## src/rtl/share_serpar_pkg.sv

```systemverilog
// rtl/share_serpar_pkg.sv - shared romulus defaults and width helpers for the tweak/key serial-parallel block
package share_serpar_pkg;
   localparam int PDI_W_DEF  = 32;
   localparam int BLK_W_DEF  = 128;
   localparam int SHARES_DEF = 2;

   function automatic int words(input int blk_w, input int pdi_w);
      return blk_w / pdi_w;
   endfunction

   function automatic int sel_w(input int shares);
      return (shares > 1) ? $clog2(shares) : 1;
   endfunction

   // Counter must represent 0..words inclusive.
   function automatic int cnt_w(input int nwords);
      return $clog2(nwords + 1);
   endfunction
endpackage

```

## src/rtl/share_serpar_if.sv

```systemverilog
// rtl/share_serpar_if.sv - serial word handshake with target share select
interface share_serpar_if
   import share_serpar_pkg::*;
#(
   parameter int PDI_W = PDI_W_DEF,
   parameter int SEL_W = sel_w(SHARES_DEF)
);
   logic [PDI_W-1:0] pdi;
   logic             pdi_valid;
   logic             pdi_ready;
   logic [SEL_W-1:0] share_sel;

   modport master (output pdi, output pdi_valid, output share_sel, input pdi_ready);
   modport slave  (input pdi, input pdi_valid, input share_sel, output pdi_ready);
endinterface

```

## src/rtl/share_serpar_lane.sv

```systemverilog
// rtl/share_serpar_lane.sv - one share: shift buffer, saturating word counter, full flag
module serpar_lane
   import share_serpar_pkg::*;
#(
   parameter int PDI_W = PDI_W_DEF,
   parameter int BLK_W = BLK_W_DEF
) (
   input  logic             clk,
   input  logic             rst_n,
   input  logic             clr,
   input  logic             wr,
   input  logic             ld,
   input  logic [PDI_W-1:0] pdi,
   input  logic [BLK_W-1:0] ld_data,
   output logic [BLK_W-1:0] data,
   output logic             full
);
   localparam int WORDS = words(BLK_W, PDI_W);
   localparam int CNT_W = cnt_w(WORDS);

   logic [BLK_W-1:0] data_q;
   logic [BLK_W-1:0] shifted;
   logic [CNT_W-1:0] cnt_q;

   generate
      if (WORDS == 1) begin : g_single
         assign shifted = pdi;
      end else begin : g_shift
         assign shifted = {data_q[BLK_W-PDI_W-1:0], pdi};
      end
   endgenerate

   assign full = (cnt_q == CNT_W'(WORDS));
   assign data = data_q;

   // The !full guard keeps the counter saturated even if wr is misused upstream.
   always_ff @(posedge clk) begin
      if (!rst_n) begin
         data_q <= '0;
         cnt_q  <= '0;
      end else if (clr) begin
         cnt_q <= '0;
      end else if (wr && !full) begin
         data_q <= shifted;
         cnt_q  <= cnt_q + CNT_W'(1);
      end else if (ld) begin
         data_q <= ld_data;
         cnt_q  <= CNT_W'(WORDS);
      end
   end
endmodule

```

## src/rtl/share_serpar.sv

```systemverilog
// rtl/share_serpar.sv - masked tweak/key share buffer fed serially or loaded in parallel
module share_serpar
   import share_serpar_pkg::*;
#(
   parameter int PDI_W  = PDI_W_DEF,
   parameter int BLK_W  = BLK_W_DEF,
   parameter int SHARES = SHARES_DEF
) (
   input  logic                    clk,
   input  logic                    rst_n,
   share_serpar_if.slave           pdi_if,
   input  logic [SHARES*BLK_W-1:0] data_core,
   input  logic [SHARES*BLK_W-1:0] data_mode,
   input  logic                    en,
   input  logic                    crct,
   input  logic                    clr,
   output logic [SHARES*BLK_W-1:0] key,
   output logic [SHARES-1:0]       full,
   output logic                    key_valid,
   output logic                    done
);
   localparam int SEL_W = sel_w(SHARES);

   logic                    sel_ok;
   logic                    sel_full;
   logic                    accept;
   logic                    ld_core;
   logic                    ld_mode;
   logic                    ld;
   logic [SHARES*BLK_W-1:0] ld_data;
   logic                    kv_q;
   logic                    done_q;

   always_comb begin
      sel_ok   = ({1'b0, pdi_if.share_sel} < (SEL_W + 1)'(SHARES));
      sel_full = 1'b0;
      for (int s = 0; s < SHARES; s++) begin
         if (pdi_if.share_sel == SEL_W'(s)) sel_full = full[s];
      end
   end

   assign pdi_if.pdi_ready = rst_n && !clr && sel_ok && !sel_full;
   assign accept           = pdi_if.pdi_valid && pdi_if.pdi_ready;

   // Priority clr > accept > en > crct: a lower event is dropped, not deferred.
   assign ld_core = en && !clr && !accept;
   assign ld_mode = crct && !en && !clr && !accept;
   assign ld      = ld_core || ld_mode;
   assign ld_data = ld_core ? data_core : data_mode;

   genvar s;
   generate
      for (s = 0; s < SHARES; s++) begin : g_lane
         serpar_lane #(
            .PDI_W (PDI_W),
            .BLK_W (BLK_W)
         ) u_lane (
            .clk     (clk),
            .rst_n   (rst_n),
            .clr     (clr),
            .wr      (accept && (pdi_if.share_sel == SEL_W'(s))),
            .ld      (ld),
            .pdi     (pdi_if.pdi),
            .ld_data (ld_data[s*BLK_W +: BLK_W]),
            .data    (key[s*BLK_W +: BLK_W]),
            .full    (full[s])
         );
      end
   endgenerate

   assign key_valid = &full;
   assign done      = done_q;

   always_ff @(posedge clk) begin
      if (!rst_n) begin
         kv_q   <= 1'b0;
         done_q <= 1'b0;
      end else begin
         kv_q   <= key_valid;
         done_q <= key_valid && !kv_q;
      end
   end
endmodule

```

## src/flat_wrapper.sv

```systemverilog
// flat-port wrapper written by rule: the top's interface ports become plain ports
module share_serpar_flat import share_serpar_pkg::*;
#(
   parameter int PDI_W  = PDI_W_DEF,
   parameter int BLK_W  = BLK_W_DEF,
   parameter int SHARES = SHARES_DEF
)
  (clk, rst_n, data_core, data_mode, en, crct, clr, key, full, key_valid, done, pdi_if_pdi, pdi_if_pdi_valid, pdi_if_share_sel, pdi_if_pdi_ready);
  share_serpar_if #(.PDI_W(PDI_W), .SEL_W(1)) pdi_if_i ();
  input  logic clk;
  input  logic rst_n;
  input  logic [SHARES*BLK_W-1:0] data_core;
  input  logic [SHARES*BLK_W-1:0] data_mode;
  input  logic en;
  input  logic crct;
  input  logic clr;
  output logic [SHARES*BLK_W-1:0] key;
  output logic [SHARES-1:0] full;
  output logic key_valid;
  output logic done;
  input wire logic [$bits(pdi_if_i.pdi)-1:0] pdi_if_pdi;
  input wire logic [$bits(pdi_if_i.pdi_valid)-1:0] pdi_if_pdi_valid;
  input wire logic [$bits(pdi_if_i.share_sel)-1:0] pdi_if_share_sel;
  output wire logic [$bits(pdi_if_i.pdi_ready)-1:0] pdi_if_pdi_ready;
  assign pdi_if_i.pdi = pdi_if_pdi;
  assign pdi_if_i.pdi_valid = pdi_if_pdi_valid;
  assign pdi_if_i.share_sel = pdi_if_share_sel;
  assign pdi_if_pdi_ready = pdi_if_i.pdi_ready;
  share_serpar #(.PDI_W(PDI_W), .BLK_W(BLK_W), .SHARES(SHARES)) u_core (.clk(clk), .rst_n(rst_n), .pdi_if(pdi_if_i), .data_core(data_core), .data_mode(data_mode), .en(en), .crct(crct), .clr(clr), .key(key), .full(full), .key_valid(key_valid), .done(done));
endmodule
```

## config.mk

```make
export PLATFORM = ihp-sg13g2
export DESIGN_NAME = share_serpar_flat
export DESIGN_NICKNAME = d
export VERILOG_FILES = /design/src/rtl/share_serpar_pkg.sv /design/src/rtl/share_serpar_if.sv /design/src/rtl/share_serpar_lane.sv /design/src/rtl/share_serpar.sv /design/src/flat_wrapper.sv
export SDC_FILE = /design/constraint.sdc
export NUM_CORES = 1
export LEC_CHECK = 0
export ABC_CLOCK_PERIOD_IN_PS = 1500
export BUFFER_PORTS_ARGS = -buffer_cell sg13g2_buf_1
export CAP_MARGIN = 5
export CORE_MARGIN = 18
export CORE_UTILIZATION = 28
export DETAILED_ROUTE_END_ITERATION = 12
export GPL_ROUTABILITY_DRIVEN = 0
export HOLD_SLACK_MARGIN = 0.15
export SLEW_MARGIN = 20
export SYNTH_ARGS = -nofsm -noshare
export SYNTH_HDL_FRONTEND = slang
export SYNTH_SLANG_ARGS = --single-unit
```

## constraint.sdc

```tcl
create_clock -name clk -period 1.5 [get_ports clk]
set_clock_uncertainty 0.2 [all_clocks]
set_input_delay 0.225 -clock clk [delete_from_list [all_inputs] [get_ports clk]]
set_output_delay 0.225 -clock clk [all_outputs]
set_load 0.02 [all_outputs]
```

## ihp-sg13g2_excerpts/config.mk

```make
# Some lines of ihp-sg13g2/config.mk
# The design's config.mk overrides what is set with ?=.
export DONT_USE_CELLS += \
sg13g2_lgcp_1 \
sg13g2_sighold \
sg13g2_slgcp_1 \
sg13g2_dfrbp_2
export CORE_MARGIN ?= 17.5
export PLACE_DENSITY ?= 0.65
export MIN_ROUTING_LAYER    ?= Metal2
export MAX_ROUTING_LAYER    ?= Metal5
```

## ihp-sg13g2_excerpts/tech.lef

```lef
# Some lines of ihp-sg13g2/lef/sg13g2_tech.lef
LAYER Metal2
  TYPE ROUTING ;
  DIRECTION VERTICAL ;
  PITCH 0.48 ;
  WIDTH 0.20 ;
END Metal2
LAYER Metal3
  TYPE ROUTING ;
  DIRECTION HORIZONTAL ;
  PITCH 0.42 ;
  WIDTH 0.20 ;
END Metal3
LAYER Metal4
  TYPE ROUTING ;
  DIRECTION VERTICAL ;
  PITCH 0.48 ;
  WIDTH 0.20 ;
END Metal4
LAYER Metal5
  TYPE ROUTING ;
  DIRECTION HORIZONTAL ;
  PITCH 0.42 ;
  WIDTH 0.20 ;
END Metal5
# Some lines of ihp-sg13g2/lef/sg13g2_stdcell.lef
SITE CoreSite
  CLASS CORE ;
  SIZE 0.48 BY 3.78 ;
END CoreSite
```

## ihp-sg13g2_excerpts/setRC.tcl

```tcl
# Some lines of ihp-sg13g2/setRC.tcl
# Resistance in kohm and capacitance in pF, per um of wire. Final timing uses extracted values instead.
set_layer_rc -layer Metal2 -resistance 2.53519E-03 -capacitance 1.69121E-04
set_layer_rc -layer Metal3 -resistance 1.54329E-03 -capacitance 1.82832E-04
set_layer_rc -layer Metal4 -resistance 6.31424E-04 -capacitance 1.66454E-04
set_layer_rc -layer Metal5 -resistance 6.84051E-04 -capacitance 8.57431E-05
set_wire_rc -signal -resistance 2.07259E-03 -capacitance 1.73072E-04
set_wire_rc -clock -resistance 2.48603E-03 -capacitance 1.44812E-04
```

## ihp-sg13g2_excerpts/cells.lib

```liberty
/* Excerpt of the cell library that the flow read, with its values unchanged. It holds, for a
   selection of cell families, the type with the most instances after synthesis (run 1). It also
   covers part of the worst setup path after synthesis (run 1). Some of that path's arcs have their
   delay table, with only the index points near the path's slews and loads. Where several tables fit
   an arc's edges, the slowest sets its delay; tables that set no delay on this path are left out.
   Everything else is left out. */
/* ihp-sg13g2/lib/sg13g2_stdcell_typ_1p20V_25C.lib */
library (sg13g2_stdcell_typ_1p20V_25C) {
  delay_model : table_lookup;
  capacitive_load_unit (1,pf);
  leakage_power_unit : "1pW";
  time_unit : "1ns";
  voltage_unit : "1V";
  input_threshold_pct_fall : 50;
  input_threshold_pct_rise : 50;
  nom_temperature : 25;
  nom_voltage : 1.2;
  output_threshold_pct_fall : 50;
  output_threshold_pct_rise : 50;
  slew_lower_threshold_pct_fall : 20;
  slew_lower_threshold_pct_rise : 20;
  slew_upper_threshold_pct_fall : 80;
  slew_upper_threshold_pct_rise : 80;
  operating_conditions (sg13g2_stdcell_typ_1p20V_25C) {
    process : 1;
    temperature : 25;
    voltage : 1.2;
  }
  lu_table_template (TIMING_DELAY_7x7ds1) {
    variable_1 : input_net_transition;
    variable_2 : total_output_net_capacitance;
  }
  cell (sg13g2_a21o_2) {
    area : 14.5152;
    pin (X) {
      direction : "output";
      function : "((A1*A2)+B1)";
      timing () {
        related_pin : "A2";
        timing_sense : positive_unate;
        timing_type : combinational;
        when : "!B1";
        cell_rise (TIMING_DELAY_7x7ds1) {
          index_1 ("0.0186, 0.0966");
          index_2 ("0.001, 0.0468");
          values ( \
            "0.0900747, 0.167416", \
            "0.124156, 0.202096" \
          );
        }
      }
    }
    pin (A1) {
      direction : "input";
      capacitance : 0.00289873;
      rise_capacitance : 0.00286464;
      fall_capacitance : 0.00293283;
    }
    pin (A2) {
      direction : "input";
      capacitance : 0.00289238;
      rise_capacitance : 0.00291945;
      fall_capacitance : 0.00286531;
    }
    pin (B1) {
      direction : "input";
      capacitance : 0.00274853;
      rise_capacitance : 0.00279527;
      fall_capacitance : 0.00270179;
    }
  }
  cell (sg13g2_a22oi_1) {
    area : 10.8486;
    cell_leakage_power : 138.865;
    pin (Y) {
      direction : "output";
      function : "!((A1*A2)+(B1*B2))";
    }
    pin (A1) {
      direction : "input";
      capacitance : 0.00310361;
      rise_capacitance : 0.00308057;
      fall_capacitance : 0.00312665;
    }
    pin (A2) {
      direction : "input";
      capacitance : 0.00309569;
      rise_capacitance : 0.00314706;
      fall_capacitance : 0.00304433;
    }
    pin (B1) {
      direction : "input";
      capacitance : 0.00303787;
      rise_capacitance : 0.00317505;
      fall_capacitance : 0.0029007;
    }
    pin (B2) {
      direction : "input";
      capacitance : 0.00301539;
      rise_capacitance : 0.00307879;
      fall_capacitance : 0.002952;
    }
  }
  cell (sg13g2_buf_8) {
    area : 23.5872;
    pin (X) {
      direction : "output";
      function : "A";
      timing () {
        related_pin : "A";
        timing_sense : positive_unate;
        timing_type : combinational;
        cell_rise (TIMING_DELAY_7x7ds1) {
          index_1 ("0.0186, 0.0966, 0.174");
          index_2 ("0.001, 0.1872");
          values ( \
            "0.0558704, 0.128711", \
            "0.0936785, 0.167695", \
            "0.118276, 0.194256" \
          );
        }
      }
    }
    pin (A) {
      direction : "input";
      capacitance : 0.00856578;
      rise_capacitance : 0.00870885;
      fall_capacitance : 0.00842272;
    }
  }
  cell (sg13g2_nand2_1) {
    area : 7.2576;
    cell_leakage_power : 81.2456;
    pin (Y) {
      direction : "output";
      function : "!(A*B)";
    }
    pin (A) {
      direction : "input";
      capacitance : 0.00288593;
      rise_capacitance : 0.00292764;
      fall_capacitance : 0.00284422;
    }
    pin (B) {
      direction : "input";
      capacitance : 0.00297812;
      rise_capacitance : 0.00309603;
      fall_capacitance : 0.0028602;
    }
  }
  cell (sg13g2_nand3_1) {
    area : 9.072;
    pin (Y) {
      direction : "output";
      function : "!(A*B*C)";
      timing () {
        related_pin : "C";
        timing_sense : negative_unate;
        timing_type : combinational;
        cell_fall (TIMING_DELAY_7x7ds1) {
          index_1 ("0.0186, 0.0966");
          index_2 ("0.001, 0.0234");
          values ( \
            "0.0571511, 0.192513", \
            "0.0828929, 0.223763" \
          );
        }
      }
    }
    pin (A) {
      direction : "input";
      capacitance : 0.00287977;
      rise_capacitance : 0.00291574;
      fall_capacitance : 0.0028438;
    }
    pin (B) {
      direction : "input";
      capacitance : 0.00300949;
      rise_capacitance : 0.00311491;
      fall_capacitance : 0.00290407;
    }
    pin (C) {
      direction : "input";
      capacitance : 0.00297917;
      rise_capacitance : 0.00310025;
      fall_capacitance : 0.00285809;
    }
  }
  cell (sg13g2_o21ai_1) {
    area : 9.072;
    cell_leakage_power : 126.64;
    pin (Y) {
      direction : "output";
      function : "!((A1+A2)*B1)";
      timing () {
        related_pin : "A2";
        timing_sense : negative_unate;
        timing_type : combinational;
        cell_rise (TIMING_DELAY_7x7ds1) {
          index_1 ("0.0186, 0.0966");
          index_2 ("0.001, 0.0234");
          values ( \
            "0.0584838, 0.216364", \
            "0.0878974, 0.251992" \
          );
        }
      }
    }
    pin (A1) {
      direction : "input";
      capacitance : 0.00337155;
      rise_capacitance : 0.00346418;
      fall_capacitance : 0.00327892;
    }
    pin (A2) {
      direction : "input";
      capacitance : 0.0033406;
      rise_capacitance : 0.00352754;
      fall_capacitance : 0.00315366;
    }
    pin (B1) {
      direction : "input";
      capacitance : 0.00320963;
      rise_capacitance : 0.00329962;
      fall_capacitance : 0.00311964;
    }
  }
}
```

Word-level counts from Yosys, hierarchy flattened:

Index checks and enable logic that the tools add are counted.

* word-level logic and storage cells: 49
* bits in registers: 264
* output and inout bits: 261
* input port bits: 551

* equal/unequal tests: 2
* bitwise gates (word level): 3
* mux-type cells: 9
* reduce and logical (&&, ||, !) cells: 27
* $add $sub $neg: 2

Operators by type and width (number)
* two-way mux 128 bit: 4
* two-way mux 256 bit: 1
* logical AND 1 bit: 13
* two-way mux 3 bit: 3
* logical NOT 1 bit: 7
* adder 3 x 1 -> 3 bit, second input constant: 2
* == test 3 bit, second input constant: 2
* AND reduction 2 bit: 3
* nonzero test 2 bit: 2
* inverter 1 bit: 3
* OR reduction 2 bit: 1
* logical OR 1 bit: 1
* two-way mux 1 bit: 1

Logic depth before layout (Yosys ltp):

Gate-level depths: netlist (run 1).

* depth after elaboration: 10
* gate-level depth with buffers: 9
* mapped depth without buffers: 5

Cells and area by module:

Synthesis (run 1) repeated with hierarchy kept, for this count alone.

* cells, all modules: 1761
* area, all modules: 30338.6 um^2

By module, submodules not included
* serpar_lane: seq. area each 6417.5 um^2, instances 2, area an instance 12167.4 um^2, cells an instance 729
* share_serpar: seq. area each 98.0 um^2, instances 1, area an instance 6003.8 um^2, cells an instance 303

Least setup slack after synthesis (run 1):

OpenSTA, ideal clock, no wires.

* path kind: input to register
* start point: input port clr
* end point: register u_core.g_lane[0].u_lane.data_q[100]
* required time: 1174 ps
* cell stages on the path: 9
* setup slack: 89 ps
* setup time: 126 ps
* buffers on the path: 4
* arrival: 1085 ps
* cells stage by stage: buf_8 -> nand3b_1 -> a21oi_2 -> a21o_2 -> buf_8 -> nand3_1 -> buf_4 -> buf_16 -> o21ai_1

* longest elaborated chain between the ends: 9
* elaborated cells between the ends (all ways): 18
* those cells by class: 3 x mux; 1 x bitwise; 14 x reduce/logical

RTL lines
* start: declaration: RTL line flat_wrapper.sv:16 `input logic clr;`
* logical NOT 1 bit: RTL line share_serpar.sv:42, share_serpar.sv:46, share_serpar.sv:47
* logical AND 1 bit (2 in series): RTL line share_serpar.sv:42 `assign pdi_if.pdi_ready = rst_n && !clr && sel_ok && !sel_full;`
* logical AND 1 bit: RTL line share_serpar.sv:43 `assign accept = pdi_if.pdi_valid && pdi_if.pdi_ready;`
* logical NOT 1 bit: RTL line share_serpar.sv:46, share_serpar.sv:47
* logical AND 1 bit, on equally long branches: RTL line share_serpar.sv:46, share_serpar.sv:47
* two-way mux 256 bit or logical OR 1 bit (tied branches): RTL line share_serpar.sv:49, share_serpar.sv:48
* two-way mux 128 bit or nonzero test 2 bit (tied branches)
* two-way mux 128 bit or AND reduction 2 bit (tied branches)
* end signal: assignment: RTL line share_serpar_lane.sv:44 `data_q <= shifted;`
* end signal: assignment: RTL line share_serpar_lane.sv:47 `data_q <= ld_data;`
* end: declaration: RTL line share_serpar_lane.sv:21 `logic [BLK_W-1:0] data_q;`

Parallel ways exist; a longest one is shown, timed or not. The select of a mux whose other input is x is not followed.
A chain may end at the register's enable or synchronous reset.

Worst setup path after layout (run 1):

* start point: input port crct
* end point: register u_core.g_lane[0].u_lane.data_q[114]

* longest elaborated chain between the ends: 6

RTL lines
* start: declaration: RTL line flat_wrapper.sv:15 `input logic crct;`
* logical AND 1 bit (3 in series): RTL line share_serpar.sv:47 `assign ld_mode = crct && !en && !clr && !accept;`
* logical OR 1 bit: RTL line share_serpar.sv:48 `assign ld = ld_core || ld_mode;`
* nonzero test 2 bit (no line)
* AND reduction 2 bit (no line)

No other way between the ends.

The excerpt's cells in the synthesized netlist (run 1):

Cells by type
* nand2_1: number 581, total area 4216.7 um^2
* o21ai_1: number 452, total area 4100.5 um^2
* a22oi_1: number 288, total area 3124.4 um^2
* nand3_1: number 99, total area 898.1 um^2
* buf_8: number 12, total area 283.0 um^2
* a21o_2: number 2, total area 29.0 um^2
* other types (23): number 809, total area 17576.1 um^2
* total: number 2243, total area 30227.9 um^2

Cell delays on the worst setup path before layout (run 1):

OpenSTA, ideal clock, no wires.

* path kind: input to register
* input arrival: 0.2250 ns

Arcs
* buf_8: arc A->X, edge in and out fall->fall, input transition 0.0000 ns, fanout 5, load capacitance 0.0130 pF, arc delay 0.0584 ns, output arrival 0.2834 ns
* nand3b_1: arc A_N->Y, edge in and out fall->fall, input transition 0.0199 ns, fanout 2, load capacitance 0.0110 pF, arc delay 0.1382 ns, output arrival 0.4216 ns
* a21oi_2: arc B1->Y, edge in and out fall->rise, input transition 0.1167 ns, fanout 4, load capacitance 0.0117 pF, arc delay 0.1053 ns, output arrival 0.5269 ns
* a21o_2: arc A2->X, edge in and out rise->rise, input transition 0.0881 ns, fanout 1, load capacitance 0.0087 pF, arc delay 0.1335 ns, output arrival 0.6605 ns
* buf_8: arc A->X, edge in and out rise->rise, input transition 0.0370 ns, fanout 9, load capacitance 0.0304 pF, arc delay 0.0763 ns, output arrival 0.7368 ns
* nand3_1: arc C->Y, edge in and out rise->fall, input transition 0.0294 ns, fanout 1, load capacitance 0.0036 pF, arc delay 0.0762 ns, output arrival 0.8130 ns
* buf_4: arc A->X, edge in and out fall->fall, input transition 0.0615 ns, fanout 5, load capacitance 0.0566 pF, arc delay 0.1219 ns, output arrival 0.9349 ns
* buf_16: arc A->X, edge in and out fall->fall, input transition 0.0576 ns, fanout 10, load capacitance 0.0315 pF, arc delay 0.0872 ns, output arrival 1.0220 ns
* o21ai_1: arc A2->Y, edge in and out fall->rise, input transition 0.0232 ns, fanout 1, load capacitance 0.0014 pF, arc delay 0.0631 ns, output arrival 1.0851 ns

* arrival: 1.0851 ns
* required time: 1.1738 ns
* setup slack: 0.0887 ns

==> flow_metrics.tcl, run 1 <==
set metrics [dict create \
    syn_to_final_growth_pct 77.55 \
    nFillCells 5961 \
    antenna_found_initial 0 \
    netlist_area_mm2 0.03024 \
    slowest_delay_ps 390 \
    rsz0062_at_grt "true" \
    fin_cells 4228 \
    setup_viol 0 \
    crit_type "in2reg" \
    power_mw 21.21 \
    routed_wl_um 143900 \
    r2r_setup_slack_ps 30 \
    drtIter0Drc 2229 \
    drt-pass1-iter-count 5 \
    chipWidth_um 364.6 \
    antenna_cells 0 \
    cts.clk_slew.worst_paths_ps 20 \
    max_freq_mhz 672.5 \
    dieArea_mm2 0.1330 \
    critPathSlowestCell "dlygate4sd3_1" \
    drv_fanout 0 \
    min_period_ps 1487 \
    syn_inst 2243 \
    synth_seq_area_share_pct 42.79 \
    hold_class "reg2reg" \
    post_drt_via_cell_ratio 5.932 \
    h-tree-depth 3 \
    ys_ff_latch 264 \
    taps 0 \
    gr-total-overflow 0 \
    finalWorstSetupSlack_ps 12.90 \
    numCtsBuffers 42 \
    worstPathCellList "buf_1, buf_2, buf_8, buf_4, buf_4, nand2_1, o21ai_1, dlygate4sd3_1, a22oi_1, o21ai_1" \
    hold_viol 0 \
    core_mm2 0.1067 \
    fin_nets 4774 \
    clkSinkCount 264 \
    rows 86 \
    initial_core_util_pct 28.33 \
    cts_tree "built" \
    clk_latency_ps 280 \
    post-place-ws_ps -276.5 \
    grt_pass1_vias 23650 \
    avgSynthCellArea_um2 13.48 \
    drive_above_1_share_pct 6.906 \
    wire_per_inst_um 34.03 \
    cp-start-kind "input port" \
    drc 0 \
    worstPathRequired_ps 1440 \
    cts_buffer_depth 3 \
    grt_first_pass_wirelength_um 196700 \
    leakagePower_nw 3814 \
    outcome "finished clean" \
    power_density_mw_per_mm2 395.0 \
    num_vias 25080 \
    yosys_warnings 1 \
    slew_violations 0 \
    synthFlopType "dfrbpq_1" \
    cp_max_fo 8 \
    place_hpwl_um 105600 \
    dp.cells 3544 \
    die_h_um 364.6 \
    tightestPinTransition_ps 269.6 \
    io_pins 812 \
    grt_usage_pct 13.46 \
    cts-root-buf "buf_16" \
    grt_max_degree 9 \
    maxSlewHeadroom_pct 89.25 \
    portBuffers 811 \
    drtAntennaViolNets 0 \
    cap_violations 0 \
    ir_worst_vdd_uv 12480 \
    min_period_over_period_pct 99.14 \
    cp-end-kind "flip-flop" \
    arrival_ps 1430 \
    yosysUniqueCellTypes 29 \
]
[path summary, 6_finish.rpt]
check / start / endpoint / cells after the start
worst min register to register: u_core.g_lane[1].u_lane.data[111]$_SDFFE_PN0P_ / u_core.g_lane[1].u_lane.data[111]$_SDFFE_PN0P_ / 2
worst min-delay path: u_core.g_lane[1].u_lane.data[111]$_SDFFE_PN0P_ / u_core.g_lane[1].u_lane.data[111]$_SDFFE_PN0P_ / 2
worst max register to register: u_core.g_lane[0].u_lane.cnt_q[0]$_SDFFE_PP0P_ / u_core.g_lane[0].u_lane.data[103]$_SDFFE_PN0P_ / 9
worst max-delay path: crct / u_core.g_lane[0].u_lane.data[114]$_SDFFE_PN0P_ / 10
[layout make-up]
type                    instances  area, µm²  share of cell area, %
repair buffers               1900      21640                  40.31
multi-input cells            1618      14240                  26.53
flip-flops and latches        264      12940                  24.10
clock buffers                  49       2223                  4.140
tie cells                     264       1916                  3.569
inverters                     133      725.8                  1.352
[logic make-up (layout without fill, tap and decap cells)]
group | count (synthesis) | after routing | synth area share [%]
AND/OR/NAND/NOR | 864 | 864 | 22.47
multiplexers | 2 | 2 | 0.1200
flip-flops | 264 | 264 | 42.79
other | 1 | 264 | 0.02401
buffers and inverters | 360 | 2082 | 10.19
AO/OA/AOI/OAI | 752 | 752 | 24.41
[metrics by stage]
stage	util, %	hold slack, ps	cell area, µm²	setup TNS, ps
final	50.30	126.8	53690	0
after floorplan	-	14.36	32150	0
after global placement	38.13	20.73	40690	-40150
after CTS	49.82	150.1	53180	-17.57
after global routing	50.30	158.5	53690	-834.4
after detailed placement	38.14	22.95	40710	-43070
[layout by cell type, fill, tap and decap left out]
cell / Yosys / routed
buf_1: 116 / 1054
dlygate4sd3_1: 0 / 620
nand2_1: 581 / 578
o21ai_1: 452 / 452
a22oi_1: 288 / 288
tiehi: 1 / 264
dfrbpq_1: 264 / 261
inv_1: 132 / 132
and2_1: 133 / 131
nand3_1: 99 / 99
buf_2: 61 / 89
buf_8: 12 / 81
buf_16: 4 / 60
buf_4: 34 / 45
nor2b_1: 36 / 36
nor2_2: 1 / 3
nand2b_1: 3 / 3
a221oi_1: 3 / 3
nor2_1: 5 / 3
a21oi_1: 3 / 3
nand2_2: 0 / 3
dfrbpq_2: 0 / 3
and2_2: 0 / 2
a21oi_2: 2 / 2
a21o_2: 2 / 2
mux2_1: 2 / 2
a21o_1: 2 / 2
and3_1: 2 / 2
nor2b_2: 1 / 1
nand3b_1: 1 / 1
inv_2: 1 / 1
or2_1: 1 / 1
nand4_1: 1 / 1
[worst max-delay path, delay by kind of cell]
family                 cells  cell delay (ps)
and+or+nand+nor            1               70
AOI/OAI and AO/OA          3              240
buffers and inverters      6              880
[routing by layer]
layer / global-route usage [%] / share of wire, % / wire length (µm)
Metal2: 32.16 / 46 / 65740
Metal5: 0 / 0.15 / 213
Metal3: 20.78 / 43 / 61490
Metal4: 2.234 / 11 / 16440
[registers in the layout, summed over array words and instances (netlist names)]
name and flops:
u_core.g_lane.u_lane.data 256, u_core.kv_q 1, u_core.g_lane.u_lane.cnt_q 6, u_core.done 1
[cells in the mapped netlist (2+ instances only)]
library cell	instances	share of area [%]
dfrbpq_1	264	43
a21oi_1	3	0.090
nand3_1	99	3.0
buf_16	4	0.60
nor2b_1	36	1.1
a21oi_2	2	0.096
nand2b_1	3	0.090
buf_8	12	0.94
and2_1	133	4.0
a221oi_1	3	0.14
a21o_1	2	0.084
nor2_1	5	0.12
inv_1	132	2.4
buf_1	116	2.8
nand2_1	581	14
buf_2	61	1.8
mux2_1	2	0.12
and3_1	2	0.084
a21o_2	2	0.096
a22oi_1	288	10
o21ai_1	452	14
buf_4	34	1.6
[where the power goes]
| part | total (mW) | switching [mW] | internal (mW) |
|---|---|---|---|
| combinational | 3.89 | 1.93 | 1.95 |
| clock | 7.11 | 2.36 | 4.75 |
| sequential | 10.2 | 0.208 | 10.0 |
[what timing repair did]
| action | in CTS | in global routing |
|---|---|---|
| gates resized for setup | 17 | 63 |
| setup buffers | 3 | 14 |
| setup endpoints to repair | 8 | 190 |
| pin swaps | 5 | 27 |
| hold buffers | 620 | 0 |
| endpoints found under the hold margin | 255 | 0 |
(Power assumes the default switching activity.)
==> inputs of run 2 (changes only) <==
ABC_CLOCK_PERIOD_IN_PS = 1700   (was 1500)
PLACE_DENSITY_LB_ADDON = 0.2   (was not set)
SYNTH_HIERARCHICAL = 1   (was not set)
clock period = 1.7 ns   (was 1.5 ns; I/O delays follow)
==> run 2 against run 1 <==
  * The run now ends with negative setup slack unresolved
  * Area after synthesis increased by 0.33%
  * First-iteration DRC count decreased by 24%
  * Count of clock-buffer cells in the layout unchanged
  * Register-to-register slack got worse by 280 ps
  * Critical path type is now reg2reg
  * Largest power group unchanged
  * Clock power decreased by 11%
  * Sequential share of layout area decreased by 1.2 points
  * Critical path depth increased by 4
  * Via count decreased by 16%
==> flow_metrics.tcl, run 2 <==
set metrics [dict create \
    power_density_mw_per_mm2 347.8 \
    post-place-ws_ps -560.2 \
    initial_core_util_pct 28.38 \
    ir_worst_vdd_uv 10880 \
    ys_ff_latch 264 \
    startpoint "u_core/g_lane[1].u_lane/cnt_q[0]$_SDFFE_PP0P_" \
    routed_wl_um 128600 \
    nFillCells 5714 \
    h-tree-depth 3 \
    cp_max_fo 8 \
    clk_latency_ps 280 \
    path_buf_inv 8 \
    drtAntennaViolNets 0 \
    rows 86 \
    place_hpwl_um 90100 \
    cap_violations 0 \
    max_freq_mhz 512.3 \
    synthFlopType "dfrbpq_1" \
    chipWidth_um 365.2 \
    syn_inst 1761 \
    cts_tree "built" \
    setup_viol 256 \
    numCtsBuffers 42 \
    slowest_delay_ps 190 \
    rsz0062_at_grt "true" \
    min_period_ps 1952 \
    cts.clk_slew.worst_paths_ps 30 \
    synthTopCellsByArea "dfrbpq_1, mux2_2, a221oi_1" \
    r2r_cells 14 \
    finalWorstSetupSlack_ps -252.0 \
    r2r_setup_slack_ps -250 \
    grt_first_pass_wirelength_um 176100 \
    drc 0 \
    tightestPinTransition_ps 270.6 \
    synthTopCellsByCount "inv_1, dfrbpq_1, o21ai_1, a221oi_1, mux2_2" \
    fin_nets 4329 \
    taps 0 \
    wire_per_inst_um 33.99 \
    synth_top_cell_by_area "dfrbpq_1" \
    hold_class "reg2reg" \
    yosysUniqueCellTypes 24 \
    drt-pass1-iter-count 5 \
    cp-end-kind "flip-flop" \
    crit_type "reg2reg" \
    layout_commonest_cell "buf_1" \
    grt_usage_pct 11.85 \
    gr-total-overflow 0 \
    min_period_over_period_pct 114.8 \
    post_drt_via_cell_ratio 5.591 \
    drive_above_1_share_pct 14.06 \
    avgSynthCellArea_um2 17.23 \
    drv_fanout 0 \
    r2r_end "u_core/g_lane[1].u_lane/data[92]$_SDFFE_PN0P_" \
    critPathSlowestCell "a221oi_1" \
    yosys_warnings 6 \
    placed_area_mm2 0.03937 \
    outcome "finished, violations left" \
    worstPathRequired_ps 1620 \
    core_mm2 0.1069 \
    syn_to_final_growth_pct 86.39 \
    dp.cells 3010 \
    cp_top_family "buffers and inverters" \
    clkSinkCount 264 \
    cpMostUsedCell "buf_8" \
    endpoint "u_core/g_lane[1].u_lane/data[92]$_SDFFE_PN0P_" \
    largest_register_ffs 256 \
    cp-start-kind "flip-flop" \
    io_pins 812 \
    power_mw 19.67 \
    synth.most_common_cell "inv_1" \
    r2r-start "u_core/g_lane[1].u_lane/cnt_q[0]$_SDFFE_PP0P_" \
    slew_violations 0 \
    grt_max_degree 9 \
    cts-root-buf "buf_16" \
    synthDominantCellAreaShare_pct 42.63 \
    portBuffers 811 \
    arrival_ps 1870 \
    antenna_found_initial 0 \
    netlist_area_mm2 0.03034 \
    drtIter0Drc 1696 \
    hold_viol 0 \
    num_vias 21150 \
    cts_buffer_depth 3 \
    antenna_cells 0 \
    worstPathCellList "nand2b_2, nor2_2, mux2_2, buf_1, buf_1, o21ai_1, buf_8, buf_2, buf_8, buf_8, buf_4, mux2_1, inv_1, a221oi_1" \
    leakagePower_nw 3762 \
    die_h_um 365.2 \
    fin_area_mm2 0.05655 \
    holdWs_ps 117.5 \
    grt_pass1_vias 20800 \
    fin_cells 3783 \
    maxSlewHeadroom_pct 89.21 \
    violations "negative setup slack" \
    synth_seq_area_share_pct 42.63 \
    mostFrequentLayoutCells "buf_1, dlygate4sd3_1, inv_1" \
    cp.depth 14 \
    dieArea_mm2 0.1333 \
]
==> run 2: cell type report <==
class | count | area, µm² | area share (%)
Inverter | 515 | 2821 | 4.989
Sequential cell | 264 | 12930 | 22.87
Timing Repair Buffer | 1865 | 25020 | 44.24
Tie cell | 264 | 1916 | 3.388
Multi-Input combinational cell | 826 | 11640 | 20.58
Clock buffer | 49 | 2223 | 3.931
==> run 2: cells by family after synthesis <==
family | Yosys count | share of synthesized area, %
buffers and inverters | 668 | 19.05
AOI/OAI and AO/OA | 527 | 20.35
DFF | 264 | 42.63
muxes | 259 | 16.69
and+or+nand+nor | 40 | 1.202
other | 3 | 0.07177
==> run 2: worst min path at each step <==
stage | start | endpoint | slack, ps | cells past startpoint
global placement | u_core/kv_q$_SDFF_PN0_ | u_core/done$_SDFF_PN0_ | 20 | 1
detailed placement | u_core/kv_q$_SDFF_PN0_ | u_core/done$_SDFF_PN0_ | 30 | 1
CTS | u_core/g_lane[0].u_lane/data[15]$_SDFFE_PN0P_ | u_core/g_lane[0].u_lane/data[15]$_SDFFE_PN0P_ | 110 | 2
global route | u_core/g_lane[0].u_lane/data[38]$_SDFFE_PN0P_ | u_core/g_lane[0].u_lane/data[38]$_SDFFE_PN0P_ | 140 | 2
floorplan | u_core/kv_q$_SDFF_PN0_ | u_core/done$_SDFF_PN0_ | 10 | 1
finish | u_core/g_lane[1].u_lane/data[39]$_SDFFE_PN0P_ | u_core/g_lane[1].u_lane/data[39]$_SDFFE_PN0P_ | 120 | 2
==> run 2: layer usage <==
layer,global-route usage [%],vias up,wire (µm)
Metal5,0,-,7
Metal4,1.675,4,9506
Metal3,16.72,1033,50650
Metal2,30.55,10070,68400
Metal1,-,10050,-
==> run 2: what timing repair did <==
item | 4_1_cts | 5_1_grt
hold buffers | 620 | 39
gates resized for setup | 194 | 134
pin swaps | 50 | 81
setup endpoints to repair | 256 | 257
hold endpoints to repair | 261 | 39
setup buffers | 39 | 33
==> run 2: report_power, final <==
| part | switching [mW] | internal [mW] |
|---|---|---|
| Clock | 2.12 | 4.19 |
| Combinational | 1.73 | 2.41 |
| Sequential | 0.248 | 8.97 |
==> run 2: worst register-to-register path, stage by stage (launching register included) <==
cell	delay [ps]
dfrbpq_1	180
nand2b_2	90
nor2_2	40
mux2_2	140
buf_1	80
buf_1	70
o21ai_1	120
buf_8	140
buf_2	100
buf_8	80
buf_8	70
buf_4	120
mux2_1	120
inv_1	60
a221oi_1	190
==> run 2: per-stage QoR <==
stage	TNS, ps	utilization [%]
detailed placement	-70120	36.84
global route	-67290	52.90
finish	-42520	52.90
CTS	-34720	50.71
global placement	-51160	36.78
floorplan	-66300	-
==> inputs of run 3 (changes only) <==
BUFFER_PORTS_ARGS = -buffer_cell sg13g2_buf_2   (was -buffer_cell sg13g2_buf_1)
CORE_ASPECT_RATIO = 0.7   (was not set)
==> run 3 against run 2 <==
  * The run still ends with negative setup slack unresolved
  * Sequential share of layout area rose by 0.20 points
  * Hold slack gained 2.5 ps
  * Non-clock buffer count shrank 67
  * Combinational power is essentially flat
  * Clock power about the same
  * Critical path depth decreased by 1
  * Global-route usage fell by 0.56 points
==> flow_metrics.tcl, run 3 (synthesized netlist as in run 2, its figures left out) <==
set metrics [dict create \
    outcome "finished, violations left" \
    violations "negative setup slack" \
    finalWorstSetupSlack_ps -209.2 \
    ir_worst_vdd_uv 8959 \
    rows 72 \
    io_pins 812 \
    crit_type "reg2reg" \
    min_period_over_period_pct 112.3 \
    tns_ps -39980 \
    nFillCells 5871 \
    taps 0 \
    pwr-share-comb_pct 21.0 \
    p_sw_share_pct 20.44 \
    cp_max_fo 7 \
    grt_pass1_vias 20640 \
    leakagePower_nw 3784 \
    clk_latency_ps 270 \
    cap_violations 0 \
    p_int_mw 15.62 \
    grt_first_pass_wirelength_um 170600 \
    portBuffers 811 \
    h-tree-depth 3 \
    cts.clk_slew.worst_paths_ps 30 \
    p_sw_mw 4.012 \
    drv_fanout 0 \
    cp-end-kind "flip-flop" \
    mostFrequentLayoutCells "buf_2, dlygate4sd3_1, inv_1" \
    cts_buffer_depth 3 \
    antenna_cells 0 \
    core_mm2 0.1070 \
    grt_usage_pct 11.29 \
    fin_nets 4262 \
    chipWidth_um 429.4 \
    slew_violations 0 \
    drc 0 \
    die_h_um 311.4 \
    drtAntennaViolNets 0 \
    largest_register_ffs 256 \
    hold_class "reg2reg" \
    maxSlewHeadroom_pct 89.26 \
    gr-total-overflow 0 \
    drtIter0Drc 1684 \
    cts-root-buf "buf_16" \
    layout_commonest_cell "buf_2" \
    routed_wl_um 122400 \
    cts_tree "built" \
    max_freq_mhz 523.8 \
    tightestPinTransition_ps 269.4 \
    drt-pass1-iter-count 5 \
    initial_core_util_pct 28.36 \
    wire_per_inst_um 32.94 \
    min_period_ps 1909 \
    cp-start-kind "flip-flop" \
    arrival_ps 1830 \
    power_density_mw_per_mm2 350.2 \
    syn_to_final_growth_pct 84.77 \
    drive_above_1_share_pct 35.47 \
    hold_viol 0 \
    power_frac_seq_pct 46.9 \
    worstPathRequired_ps 1620 \
    post-place-ws_ps -383.2 \
    clkPwrFrac_pct 32.1 \
    multi_input_area_mm2 0.01164 \
    min_path_cells 2 \
    rsz0062_at_grt "true" \
    antenna_found_initial 0 \
    numCtsBuffers 42 \
    num_vias 20550 \
    clkSinkCount 264 \
    r2r_cells 13 \
    setup_viol 257 \
    place_hpwl_um 89990 \
    dieArea_mm2 0.1337 \
    grt_max_degree 9 \
    post_drt_via_cell_ratio 5.530 \
    final-seq-area_mm2 0.01293 \
]
==> run 3: cell types whose count changed in the layout (fill, tap and decap cells not counted), moves of 10 or more <==
cell,change
dlygate4sd3_1,-20
buf_1,-833
buf_8,+10
buf_16,-38
buf_2,+816
==> run 3: worst max-delay path: stages, from the launching register on <==
cell	delay, ps
dfrbpq_1	170
nand2b_2	90
nor2_2	40
mux2_2	140
buf_2	80
nor3_2	130
and3_1	150
nor2b_2	110
o21ai_1	70
nor2b_2	110
buf_8	110
buf_4	100
buf_2	90
a221oi_1	160
==> run 3: through the flow <==
stage	util (%)	hold WS, ps	power (mW)	area (µm²)	instances
after floorplan	-	14.36	10.79	32330	2022
after global placement	37.98	18.89	12.09	40630	2982
after detailed placement	37.99	24.18	12.13	40650	2984
after CTS	51.52	107.0	19.59	55130	3694
after global routing	52.39	150.3	20.29	56060	3716
final	52.39	120.0	19.63	56060	3716
==> run 3: worst paths after layout <==
| kind | from | to | slack [ps] |
|---|---|---|---|
| worst min-delay path | u_core/g_lane[0].u_lane/data[56]$_SDFFE_PN0P_ | u_core/g_lane[0].u_lane/data[56]$_SDFFE_PN0P_ | 120 |
| worst max-delay path | u_core/g_lane[0].u_lane/cnt_q[0]$_SDFFE_PP0P_ | u_core/g_lane[1].u_lane/data[114]$_SDFFE_PN0P_ | -210 |
| worst min register to register | u_core/g_lane[0].u_lane/data[56]$_SDFFE_PN0P_ | u_core/g_lane[0].u_lane/data[56]$_SDFFE_PN0P_ | 120 |
| worst max register to register | u_core/g_lane[0].u_lane/cnt_q[0]$_SDFFE_PP0P_ | u_core/g_lane[1].u_lane/data[114]$_SDFFE_PN0P_ | -210 |
==> run 3: metal layers <==
layer	vias up	GRT usage [%]	wire length, µm
Metal1	9905	-	-
Metal2	9771	30.55	69270
Metal3	869	15.37	45290
Metal4	6	0.7984	7839
Metal5	-	0	17
==> run 3: area by class of cell <==
cell class | instances | area share [%]
multi-input cells | 826 | 20.76
tie cells | 264 | 3.418
flip-flops and latches | 264 | 23.07
inverters | 515 | 5.033
clock buffers | 49 | 3.965
repair buffers | 1798 | 43.76
==> run 3: what timing repair did <==
item | 4_1_cts | 5_1_grt
pin swaps | 57 | 45
hold buffers | 616 | 23
gates resized for setup | 172 | 50
endpoints found under the setup margin | 256 | 260
setup buffers | 45 | 10
endpoints found under the hold margin | 261 | 22
==> run 3: power groups by stage <==
stage / Clock, mW / Sequential, mW / Combinational, mW
after floorplan: 0 / 9.43 / 1.36
after global placement: 0 / 9.28 / 2.81
after detailed placement: 0 / 9.29 / 2.83
after CTS: 6.38 / 9.22 / 3.99
after global routing: 6.64 / 9.26 / 4.38
final: 6.30 / 9.21 / 4.12
